<file path="src/rtl/ext_pipe.sv">
// Buffered immediate / load-data extension unit feeding a DEPTH-entry result FIFO.
// Optional macro EXT_ERR_EN: store a misaligned-halfword flag with each entry.
module ext_pipe #(
  parameter int IMM_W  = 16,
  parameter int DATA_W = 32,
  parameter int DEPTH  = 2,
  localparam int AL_W  = $clog2(DATA_W / 8),
  localparam int LVL_W = $clog2(DEPTH) + 1
) (
  input  logic              clk,
  input  logic              reset,
  input  logic              in_valid,
  output logic              in_ready,
  input  logic [2:0]        eop,
  input  logic [IMM_W-1:0]  imm,
  input  logic [DATA_W-1:0] data,
  input  logic [AL_W-1:0]   addr_lo,
  output logic              out_valid,
  input  logic              out_ready,
  output logic [DATA_W-1:0] out_data,
  output logic              out_err,
  output logic [LVL_W-1:0]  level
);

  localparam int PTR_W = $clog2(DEPTH);

  logic [DATA_W-1:0] immSext;
  logic [AL_W+2:0]   byteOff;
  logic [AL_W+2:0]   halfOff;
  logic [7:0]        byteSel;
  logic [15:0]       halfSel;
  logic [DATA_W-1:0] res_d;

  logic [DATA_W-1:0] dataMem_q [DEPTH];
  logic [PTR_W-1:0]  wrPtr_q, wrPtr_d;
  logic [PTR_W-1:0]  rdPtr_q, rdPtr_d;
  logic [LVL_W-1:0]  level_q, level_d;
  logic              push;
  logic              pop;

  assign immSext = {{(DATA_W-IMM_W){imm[IMM_W-1]}}, imm};
  // Halfword offset is the byte offset rounded down to a 16-bit boundary.
  assign byteOff = {addr_lo, 3'b000};
  assign halfOff = (byteOff >> 4) << 4;
  assign byteSel = data[byteOff +: 8];
  assign halfSel = data[halfOff +: 16];

  always_comb begin
    res_d = '0;
    case (eop)
      3'd0:    res_d = immSext;
      3'd1:    res_d = {{(DATA_W-IMM_W){1'b0}}, imm};
      3'd2:    res_d = {imm, {(DATA_W-IMM_W){1'b0}}};
      3'd3:    res_d = {immSext[DATA_W-3:0], 2'b00};
      3'd4:    res_d = {{(DATA_W-8){byteSel[7]}}, byteSel};
      3'd5:    res_d = {{(DATA_W-8){1'b0}}, byteSel};
      3'd6:    res_d = {{(DATA_W-16){halfSel[15]}}, halfSel};
      default: res_d = {{(DATA_W-16){1'b0}}, halfSel};
    endcase
  end

  assign in_ready  = (level_q != LVL_W'(DEPTH));
  assign out_valid = (level_q != '0);
  assign push      = in_valid && in_ready;
  assign pop       = out_valid && out_ready;
  assign level     = level_q;
  assign out_data  = out_valid ? dataMem_q[rdPtr_q] : '0;

  always_comb begin
    wrPtr_d = push ? wrPtr_q + PTR_W'(1) : wrPtr_q;
    rdPtr_d = pop  ? rdPtr_q + PTR_W'(1) : rdPtr_q;
    level_d = level_q;
    if (push && !pop)
      level_d = level_q + LVL_W'(1);
    else if (pop && !push)
      level_d = level_q - LVL_W'(1);
  end

  always_ff @(posedge clk) begin
    if (reset) begin
      wrPtr_q <= '0;
      rdPtr_q <= '0;
      level_q <= '0;
    end else begin
      wrPtr_q <= wrPtr_d;
      rdPtr_q <= rdPtr_d;
      level_q <= level_d;
    end
  end

  // Storage is not reset; emptiness is tracked by level and masks the output.
  always_ff @(posedge clk) begin
    if (push)
      dataMem_q[wrPtr_q] <= res_d;
  end

`ifdef EXT_ERR_EN
  logic errMem_q [DEPTH];
  logic err_d;

  assign err_d   = (eop[2:1] == 2'b11) && addr_lo[0];
  assign out_err = out_valid && errMem_q[rdPtr_q];

  always_ff @(posedge clk) begin
    if (push)
      errMem_q[wrPtr_q] <= err_d;
  end
`else
  assign out_err = 1'b0;
`endif

endmodule

</file>
<file path="config.mk">
export PLATFORM = asap7
export DESIGN_NAME = ext_pipe
export DESIGN_NICKNAME = d
export VERILOG_FILES = /design/src/rtl/ext_pipe.sv
export SDC_FILE = /design/constraint.sdc
export NUM_CORES = 1
export LEC_CHECK = 0
export BUFFER_PORTS_ARGS = -buffer_cell BUFx2_ASAP7_75t_R
export CORE_MARGIN = 1
export CORE_UTILIZATION = 55
export CORNER = BC
export CTS_CLUSTER_SIZE = 10
export DETAILED_ROUTE_END_ITERATION = 7
export PLACE_DENSITY = 0.86
export SETUP_SLACK_MARGIN = 50.0
export SYNTH_ARGS = -nofsm -noshare
export SYNTH_HDL_FRONTEND = slang
export SYNTH_SLANG_ARGS = --single-unit
</file>
<file path="constraint.sdc">
# times in ps, capacitances in fF
create_clock -name clk -period 420 [get_ports clk]
set_clock_uncertainty 15 [all_clocks]
set_input_delay 126 -clock clk [delete_from_list [all_inputs] [get_ports clk]]
set_output_delay 126 -clock clk [all_outputs]
set_load 1 [all_outputs]
</file>
==> results of run 1 <==
[state kept, by name (all words and copies together), names as in the netlist, named ones only]
signal / flops
dataMem_q: 64
level: 2
rdPtr_q: 1
wrPtr_q: 1
[logic make-up (layout without fill, tap and decap cells)]
kind of cell / count (synthesis) / after routing / share of synthesized area, %
AOI/OAI and AO/OA: 165 / 165 / 34.4
other: 1 / 1 / 0.0768
xor gates and xnor gates: 1 / 1 / 0.282
and+or+nand+nor: 127 / 127 / 20.0
DFF: 69 / 69 / 35.3
buffers and inverters: 84 / 158 / 9.86
[worst paths after layout]
check | from | to | slack, ps | cells after the start
worst max register to register | level[1] | dataMem_q[0][29] | 180 | 6
worst max-delay path | register | out_data[15] | 49 | 3
worst min register to register | dataMem_q[1][24] | dataMem_q[1][24] | 21 | 1
worst min-delay path | dataMem_q[1][24] | dataMem_q[1][24] | 21 | 1
[cell usage after synthesis (all sizes together)]
cell    instances  share of area [%]
AO21           22                3.4
NOR2            7                1.1
AND2           30                4.7
BUF            38                6.0
AO32           13                2.7
AO222           3               0.92
TIELO           1              0.077
DFFHQN         69                 35
AO22            4               0.95
AOI21          19                3.9
INV            46                3.8
OR3            12                1.8
NAND2          68                 10
AND3            6               0.92
NAND3           1               0.51
AND4            3               0.54
AO221           3               0.77
AO211           2               0.82
OA21           34                6.1
AOI22          31                7.9
XNOR2           1               0.28
OAI21           1               0.20
OA211          33                6.8
[metal layers]
metal  vias up  wire length [um]  global-route usage [%]  part of all wire (%)
M4          48               125                    3.48                    11
M1        1696                 -                       -                     -
M3         260               541                    18.4                    47
M5           0                48                    3.21                   4.2
M7           -                 0                       0                     0
M2        2243               429                    21.3                    38
M6           0                 0                       0                     0
[final cells by class]
type / instances / area (sq um) / share of cell area (%)
Tie cell: 1 / 0.0437 / 0.0675
Clock buffer: 13 / 1.68 / 2.59
Sequential cell: 69 / 20.1 / 31.1
Inverter: 46 / 2.17 / 3.35
Clock inverter: 3 / 0.248 / 0.382
Timing Repair Buffer: 96 / 7.14 / 11.0
Multi-Input combinational cell: 293 / 31.2 / 48.2
Tap cell: 74 / 2.16 / 3.33
[per-stage QoR]
stage	hold slack [ps]	power, mW
finish	21.3	0.817
global route	22.9	0.841
CTS	21.2	0.818
detailed placement	20.3	0.630
global placement	20.0	0.625
floorplan	19.3	0.585
[timing repair]
item / 4_1_cts / 5_1_grt
hold buffers: 0 / 0
resized for setup: 1 / 3
setup endpoints to repair: 32 / 32
[power groups by stage]
stage | Clock, mW | Sequential (mW) | Combinational [mW]
floorplan | 0 | 0.387 | 0.198
finish | 0.196 | 0.383 | 0.238
CTS | 0.196 | 0.383 | 0.238
global route | 0.205 | 0.387 | 0.250
detailed placement | 0 | 0.392 | 0.238
global placement | 0 | 0.391 | 0.234
==> results.json, run 1 <==
{
  "num_vias": 4247,
  "initial_core_util_pct": 56.5,
  "setup-tns-final_ps": 0,
  "drc": 0,
  "drt_first_pass_iters": 4,
  "synth_seq_area_share_pct": 35.3,
  "dieArea_sq_um": 148,
  "clock_latency_ps": 46,
  "pwr-share-clk_pct": 24.0,
  "drt-initial-drc-count": 109,
  "relSlewSlack_pct": 50.9,
  "cp_top_family": "compound AO/OA/AOI/OAI gates",
  "cts_tree": "built",
  "cts_root_buffer": "BUFx2",
  "cts_buffer_depth": 2,
  "gp_congestion": 0.541,
  "path_max_fanout": 64,
  "io_pins": 94,
  "grt_max_degree": 65,
  "grt_pass1_vias": 3979,
  "max_clock_freq_mhz": 2690,
  "tightest_slew_ps": 157,
  "arrival_ps": 230,
  "path_cells": "BUFx4f > OA211x2 > BUFx2",
  "fin_util_pct": 64.3,
  "setup_violations": 0,
  "required_ps": 279,
  "clock-sinks": 69,
  "synthCells": 447,
  "avgSynthCellArea_sq_um": 0.127,
  "maxCapViolCount": 0,
  "cp-end-kind": "primary output",
  "p_sw_uw": 247,
  "place_area_sq_um": 62.8,
  "rsz0062_at_grt": "no",
  "hold_class": "reg -> reg",
  "cpPeakStageDelay_ps": 51,
  "cts.htree.levels": 3,
  "syn_to_final_growth_pct": 13.8,
  "ys_warn_count": 1,
  "p_per_area_nw_per_um2": 12600,
  "syn_area_sq_um": 56.9,
  "dp_slack_ps": 74.9,
  "final_design_area_no_fill_sq_um": 64.8,
  "path_class": "reg -> out",
  "outcome": "finished, final reports clean",
  "setup.worst_path.start_class": "register",
  "io_buffers": 92,
  "dp_cells": 579,
  "die_y_um": 12.2,
  "rows": 37,
  "power.share.switching_pct": 30.3,
  "pwr-share-seq_pct": 46.9,
  "fillCellCount": 546,
  "p_leak_nw": 38.9,
  "crit_slowest_cell": "OA211x2",
  "grt_use_total_pct": 9.47,
  "slew_violations": 0,
  "power.internal_uw": 570,
  "die_w_um": 12.2,
  "min_period_ps": 371,
  "synth_nets": 504,
  "grt_pass1_wl_um": 1830,
  "postCtsSetupRepairBufs": 0,
  "antenna-diode-count": 0,
  "vdd_drop_max_uv": 4500,
  "wl_per_cell_um": 1.92,
  "cts_made_buffers": 9,
  "place_hpwl_um": 864,
  "nets": 573,
  "grt_overflow": 0,
  "drive_gt1_share_pct": 43.4,
  "avgViaCountPerCell": 7.14,
  "synth_seq_cells": 69,
  "min_period_over_period_pct": 88.3,
  "fin_ws_ps": 48.9,
  "totalWireLength_um": 1140,
  "finalNonFillerCells": 595,
  "comb_power_share_pct": 29.1,
  "hold_viol": 0,
  "core_sq_um": 101,
  "yosysUniqueCellTypes": 33,
  "layout_common_cells": "BUFx2, NAND2x1, DFFHQNx1",
  "drt.antenna.violating_nets": 0,
  "clk_pin_slew_ps": 26,
  "path_buf_inv": 2,
  "final_common_cell": "BUFx2"
}
Note: power is estimated with default switching activity, not from simulation.
==> run 2, diff against run 1 <==
CTS_CLUSTER_SIZE = not set   (was 10)
PLACE_DENSITY = 0.89   (was 0.86)
==> run 2 against run 1 <==
Net effect: sequential share of layout area grew 0.092 points; power shrank 3.9%; combinational power is essentially flat; die area is the same; cell count grew 0.17%; fmax grew 3.1%; critical path depth is the same; highest routed layer unchanged.
==> results.json, run 2 (synthesized netlist as in run 1, its figures left out) <==
{
  "outcome": "finished, final reports clean",
  "vdd_drop_max_uv": 3540,
  "whs_endpoint": "dataMem_q[1][31]",
  "whs_path_depth": 1,
  "worstReg2RegStart": "level[1]",
  "syn_to_final_growth_pct": 13.6,
  "grt_pass1_vias": 4029,
  "wl_per_cell_um": 1.97,
  "relSlewSlack_pct": 55.3,
  "gp_congestion": 0.537,
  "drt_first_pass_iters": 4,
  "path_cells": "NAND2x2 > OA211x2 > BUFx2",
  "die_w_um": 12.2,
  "min_period_ps": 360,
  "layout_common_cells": "BUFx2, NAND2x1, DFFHQNx1",
  "cts_root_buffer": "BUFx2",
  "p_sw_uw": 238,
  "top_register": "dataMem_q",
  "clk_pin_slew_ps": 26,
  "die_y_um": 12.2,
  "cts_tree": "built",
  "pwr-share-clk_pct": 20.5,
  "setup.worst_path.start_class": "register",
  "clock-sinks": 69,
  "grt_overflow": 0,
  "drt.antenna.violating_nets": 0,
  "avgViaCountPerCell": 7.24,
  "cts_made_buffers": 9,
  "grt_pass1_wl_um": 1850,
  "finalNonFillerCells": 596,
  "maxCapViolCount": 0,
  "num_vias": 4313,
  "final_common_cell": "BUFx2",
  "dieArea_sq_um": 148,
  "setup_violations": 0,
  "hold_class": "reg -> reg",
  "path_class": "reg -> out",
  "cp-end-kind": "primary output",
  "power_uw": 785,
  "place_area_sq_um": 62.9,
  "path_max_fanout": 34,
  "cts_buffer_depth": 2,
  "drt-initial-drc-count": 84,
  "rows": 37,
  "totalWireLength_um": 1180,
  "slew_violations": 0,
  "tightest_slew_ps": 143,
  "comb_power_share_pct": 30.3,
  "arrival_ps": 219,
  "drive_gt1_share_pct": 43.5,
  "power.share.switching_pct": 30.4,
  "hold_viol": 0,
  "max_clock_freq_mhz": 2780,
  "cp_top_family": "flip-flops",
  "rsz0062_at_grt": "no",
  "worstHoldStart": "dataMem_q[1][31]",
  "cpPeakStageDelay_ps": 62,
  "p_per_area_nw_per_um2": 12100,
  "ff2ff_path_depth": 4,
  "p_leak_nw": 38.9,
  "setup-tns-final_ps": 0,
  "pwr-share-seq_pct": 49.2,
  "initial_core_util_pct": 56.5,
  "path_buf_inv": 1,
  "cts_hold_buf": 0,
  "power.internal_uw": 547,
  "io_pins": 94,
  "rrSetupSlack_ps": 190,
  "io_buffers": 92,
  "grt_use_total_pct": 9.49,
  "crit_slowest_cell": "DFFHQNx2",
  "r2r_end": "dataMem_q[1][10]",
  "final_design_area_no_fill_sq_um": 64.7,
  "core_sq_um": 101,
  "cts.htree.levels": 3,
  "grt_max_degree": 51,
  "required_ps": 279,
  "place_hpwl_um": 880,
  "largest_register_ffs": 64,
  "antenna-diode-count": 0,
  "drc": 0,
  "clock_latency_ps": 47,
  "dp_cells": 580,
  "nets": 575,
  "min_period_over_period_pct": 85.7
}
## run 2: cell types whose count changed in the layout (fill, tap and decap cells not counted), sizes merged
| cell | previous run | this run |
|---|---|---|
| INV | 49 | 46 |
| BUF | 109 | 113 |
## run 2: how the worst max path moves through the flow
| stage | depth (start not counted) | to | slack (ps) | from |
|---|---|---|---|---|
| floorplan | 8 | dataMem_q[0][22] | 144 | eop[1] |
| global placement | 7 | dataMem_q[0][18] | 79 | addr_lo[1] |
| detailed placement | 7 | dataMem_q[0][24] | 74 | addr_lo[1] |
| CTS | 3 | out_data[15] | 53 | level[0] |
| global route | 3 | out_data[15] | 52 | level[0] |
| finish | 3 | out_data[15] | 60 | level[0] |
## run 2: area by class of cell
| cell class | count | area (sq um) |
|---|---|---|
| flip-flops and latches | 69 | 20.2 |
| clock buffers | 15 | 1.50 |
| tie cells | 1 | 0.0437 |
| inverters | 46 | 2.17 |
| multi-input cells | 293 | 31.2 |
| repair buffers | 98 | 7.41 |
| well taps | 74 | 2.16 |
| fillers | 540 | 36.2 |
## run 2: worst reg2reg max path, delay by kind of cell, from the launching register on
family	cells	stage delay (ps)
AOI/OAI and AO/OA	2	82
buffers and inverters	2	69
DFF	1	57
## run 2: repair_timing
action                                  in CTS  in global routing
setup buffers                                0                  1
endpoints found under the setup margin      32                 32
resized for setup                            1                  2
## run 2: power groups by stage
| stage | Clock, mW | Sequential (mW) | Combinational, mW |
|---|---|---|---|
| global route | 0.168 | 0.390 | 0.250 |
| finish | 0.161 | 0.386 | 0.238 |
| CTS | 0.160 | 0.387 | 0.236 |
| detailed placement | 0 | 0.396 | 0.235 |
| floorplan | 0 | 0.387 | 0.198 |
| global placement | 0 | 0.395 | 0.231 |
## run 2: metal layers
metal	routed length [um]	part of all wire (%)	up-vias	track usage, %
M1	-	-	1699	-
M2	436	37	2267	21.3
M3	556	47	290	18.2
M4	132	11	57	3.90
M5	49	4.2	0	3.21
M6	0	0	0	0
M7	0	0	-	0
## run 2: through the flow
stage | hold WS [ps] | worst slack, ps | util, %
2_1_floorplan | 19.3 | 144 | -
3_3_place_gp | 20.1 | 78.5 | 62.4
3_5_place_dp | 20.2 | 73.7 | 62.4
4_1_cts | 20.5 | 53.3 | 63.9
5_1_grt | 22.5 | 52.1 | 64.1
6_report | 20.8 | 60.0 | 64.1
==> run 3, diff against run 2 <==
SLEW_MARGIN = 0   (was not set)
clock period = 336 ps   (was 420 ps; I/O delays follow)
==> run 3 against run 2 <==
Net effect: register-to-register slack got worse by 86 ps; worst hold slack improved by 0.38 ps; global-route usage increased by 0.68 points; power increased by 38%; cell count increased by 1.3%; critical path depth increased by 1; sequential share of layout area decreased by 1.4 points; utilization increased by 3.0 points; clock power increased by 70%; highest routed layer unchanged.
==> results.json, run 3 (synthesized netlist as in run 1, its figures left out) <==
{
  "clock_latency_ps": 47,
  "avgViaCountPerCell": 7.15,
  "p_sw_uw": 311,
  "drt_first_pass_iters": 4,
  "relSlewSlack_pct": 61.9,
  "place_hpwl_um": 872,
  "hold_class": "reg -> reg",
  "pwr-share-clk_pct": 25.4,
  "hold_viol": 0,
  "rrSetupSlack_ps": 104,
  "tightest_slew_ps": 122,
  "p_leak_nw": 43.6,
  "cts.htree.levels": 3,
  "cpPeakStageDelay_ps": 45,
  "grt_overflow": 0,
  "nets": 583,
  "drt.antenna.violating_nets": 0,
  "crit_slowest_cell": "DFFHQNx2",
  "layout.area.seq_sq_um": 20.2,
  "path_max_fanout": 32,
  "cts_root_buffer": "BUFx2",
  "grt_pass1_vias": 4077,
  "io_pins": 94,
  "cts_tree": "built",
  "maxCapViolCount": 0,
  "cp-end-kind": "primary output",
  "setup_violations": 0,
  "whs_ps": 21.2,
  "num_vias": 4316,
  "min_period_ps": 295,
  "max_clock_freq_mhz": 3390,
  "rows": 37,
  "clock-sinks": 69,
  "totalWireLength_um": 1240,
  "whs_endpoint": "dataMem_q[1][24]",
  "io_buffers": 92,
  "path_buf_inv": 3,
  "cts_made_buffers": 9,
  "drc": 0,
  "grt_max_degree": 50,
  "rsz0062_at_grt": "yes",
  "min_period_over_period_pct": 87.9,
  "p_per_area_nw_per_um2": 15900,
  "grt_pass1_wl_um": 1950,
  "drt-initial-drc-count": 131,
  "arrival_ps": 180,
  "initial_core_util_pct": 56.5,
  "path_class": "reg -> out",
  "cp_top_family": "buffers and inverters",
  "whs_path_depth": 1,
  "vdd_drop_max_uv": 4570,
  "final_common_cell": "BUFx2",
  "layout_common_cells": "BUFx2, DFFHQNx1, NAND2x1",
  "drive_gt1_share_pct": 45.1,
  "worstReg2RegStart": "level[1]",
  "ff2ff_path_depth": 7,
  "setup-tns-final_ps": 0,
  "largest_register_ffs": 64,
  "cp.depth": 4,
  "comb_power_share_pct": 30.2,
  "antenna-diode-count": 0,
  "wl_per_cell_um": 2.05,
  "clk_pin_slew_ps": 26,
  "fillCellCount": 512,
  "path_cells": "BUFx6f > BUFx12f > OA211x2 > BUFx3",
  "cts_buffer_depth": 2,
  "grt_use_total_pct": 10.2,
  "top_register": "dataMem_q",
  "setup.worst_path.start_class": "register",
  "outcome": "finished, final reports clean",
  "worstHoldStart": "dataMem_q[1][24]",
  "gp_congestion": 0.525,
  "r2r_end": "dataMem_q[1][23]",
  "syn_to_final_growth_pct": 18.9,
  "core_sq_um": 101,
  "power.share.switching_pct": 28.8,
  "die_y_um": 12.2,
  "die_w_um": 12.2,
  "power.internal_uw": 768,
  "multi_input_area_sq_um": 31.4,
  "dieArea_sq_um": 148,
  "pwr-share-seq_pct": 44.4,
  "slew_violations": 0,
  "required_ps": 220
}
==> run 3: final cells by class <==
class	count	share of cell area (%)
inverters	46	3.21
flip-flops and latches	69	29.8
repair buffers	106	14.1
multi-input cells	293	46.4
clock buffers	15	3.23
tie cells	1	0.0646
well taps	74	3.19
==> run 3: how the worst max path moves through the flow <==
| stage | startpoint | to | slack (ps) |
|---|---|---|---|
| finish | register | out_data[13] | 41 |
| global route | register | out_data[18] | 33 |
| CTS | register | out_data[15] | 42 |
| detailed placement | addr_lo[1] | dataMem_q[0][29] | 37 |
| global placement | addr_lo[1] | dataMem_q[0][24] | 40 |
| floorplan | eop[1] | dataMem_q[0][22] | 85 |
==> run 3: per-layer routing <==
layer / GRT usage, % / share of wire [%] / up-vias / wire [um]
M1: - / - / 1715 / -
M2: 22.0 / 35 / 2248 / 439
M3: 20.7 / 50 / 296 / 613
M4: 3.61 / 11 / 57 / 137
M5: 3.26 / 3.9 / 0 / 48
M6: 0 / 0 / 0 / 0
M7: 0 / 0 / - / 0
==> run 3: through the flow <==
step | area (sq um) | power [mW] | worst slack [ps] | cells | util, %
floorplan | 56.9 | 0.732 | 85.5 | 447 | -
global placement | 63.2 | 0.781 | 40.1 | 582 | 62.6
detailed placement | 63.2 | 0.788 | 37.4 | 582 | 62.6
CTS | 67.7 | 1.08 | 42.0 | 604 | 67.1
global route | 67.7 | 1.11 | 33.3 | 604 | 67.1
finish | 67.7 | 1.08 | 40.6 | 604 | 67.1
==> run 3: power groups by stage <==
stage / logic (mW) / clock network [mW] / registers [mW]
6_report: 0.326 / 0.274 / 0.480
5_1_grt: 0.340 / 0.285 / 0.484
4_1_cts: 0.324 / 0.274 / 0.479
3_5_place_dp: 0.297 / 0 / 0.491
3_3_place_gp: 0.292 / 0 / 0.489
2_1_floorplan: 0.248 / 0 / 0.484
==> run 3: worst register-to-register path, stage by stage, from the launching register on <==
cell and delay [ps]:
DFFHQNx2 47, BUFx3 19, INVx4 9, AO211x2 48
NOR2x1 17, AND3x1 15, BUFx3 26, AOI22x1 22
==> run 3: timing repair <==
action                     CTS  global route
setup buffers                3             0
hold buffers                 0             0
gates resized for setup     54             0
cloned                       4             0
setup endpoints to repair   33            32
pin swaps                   31             0
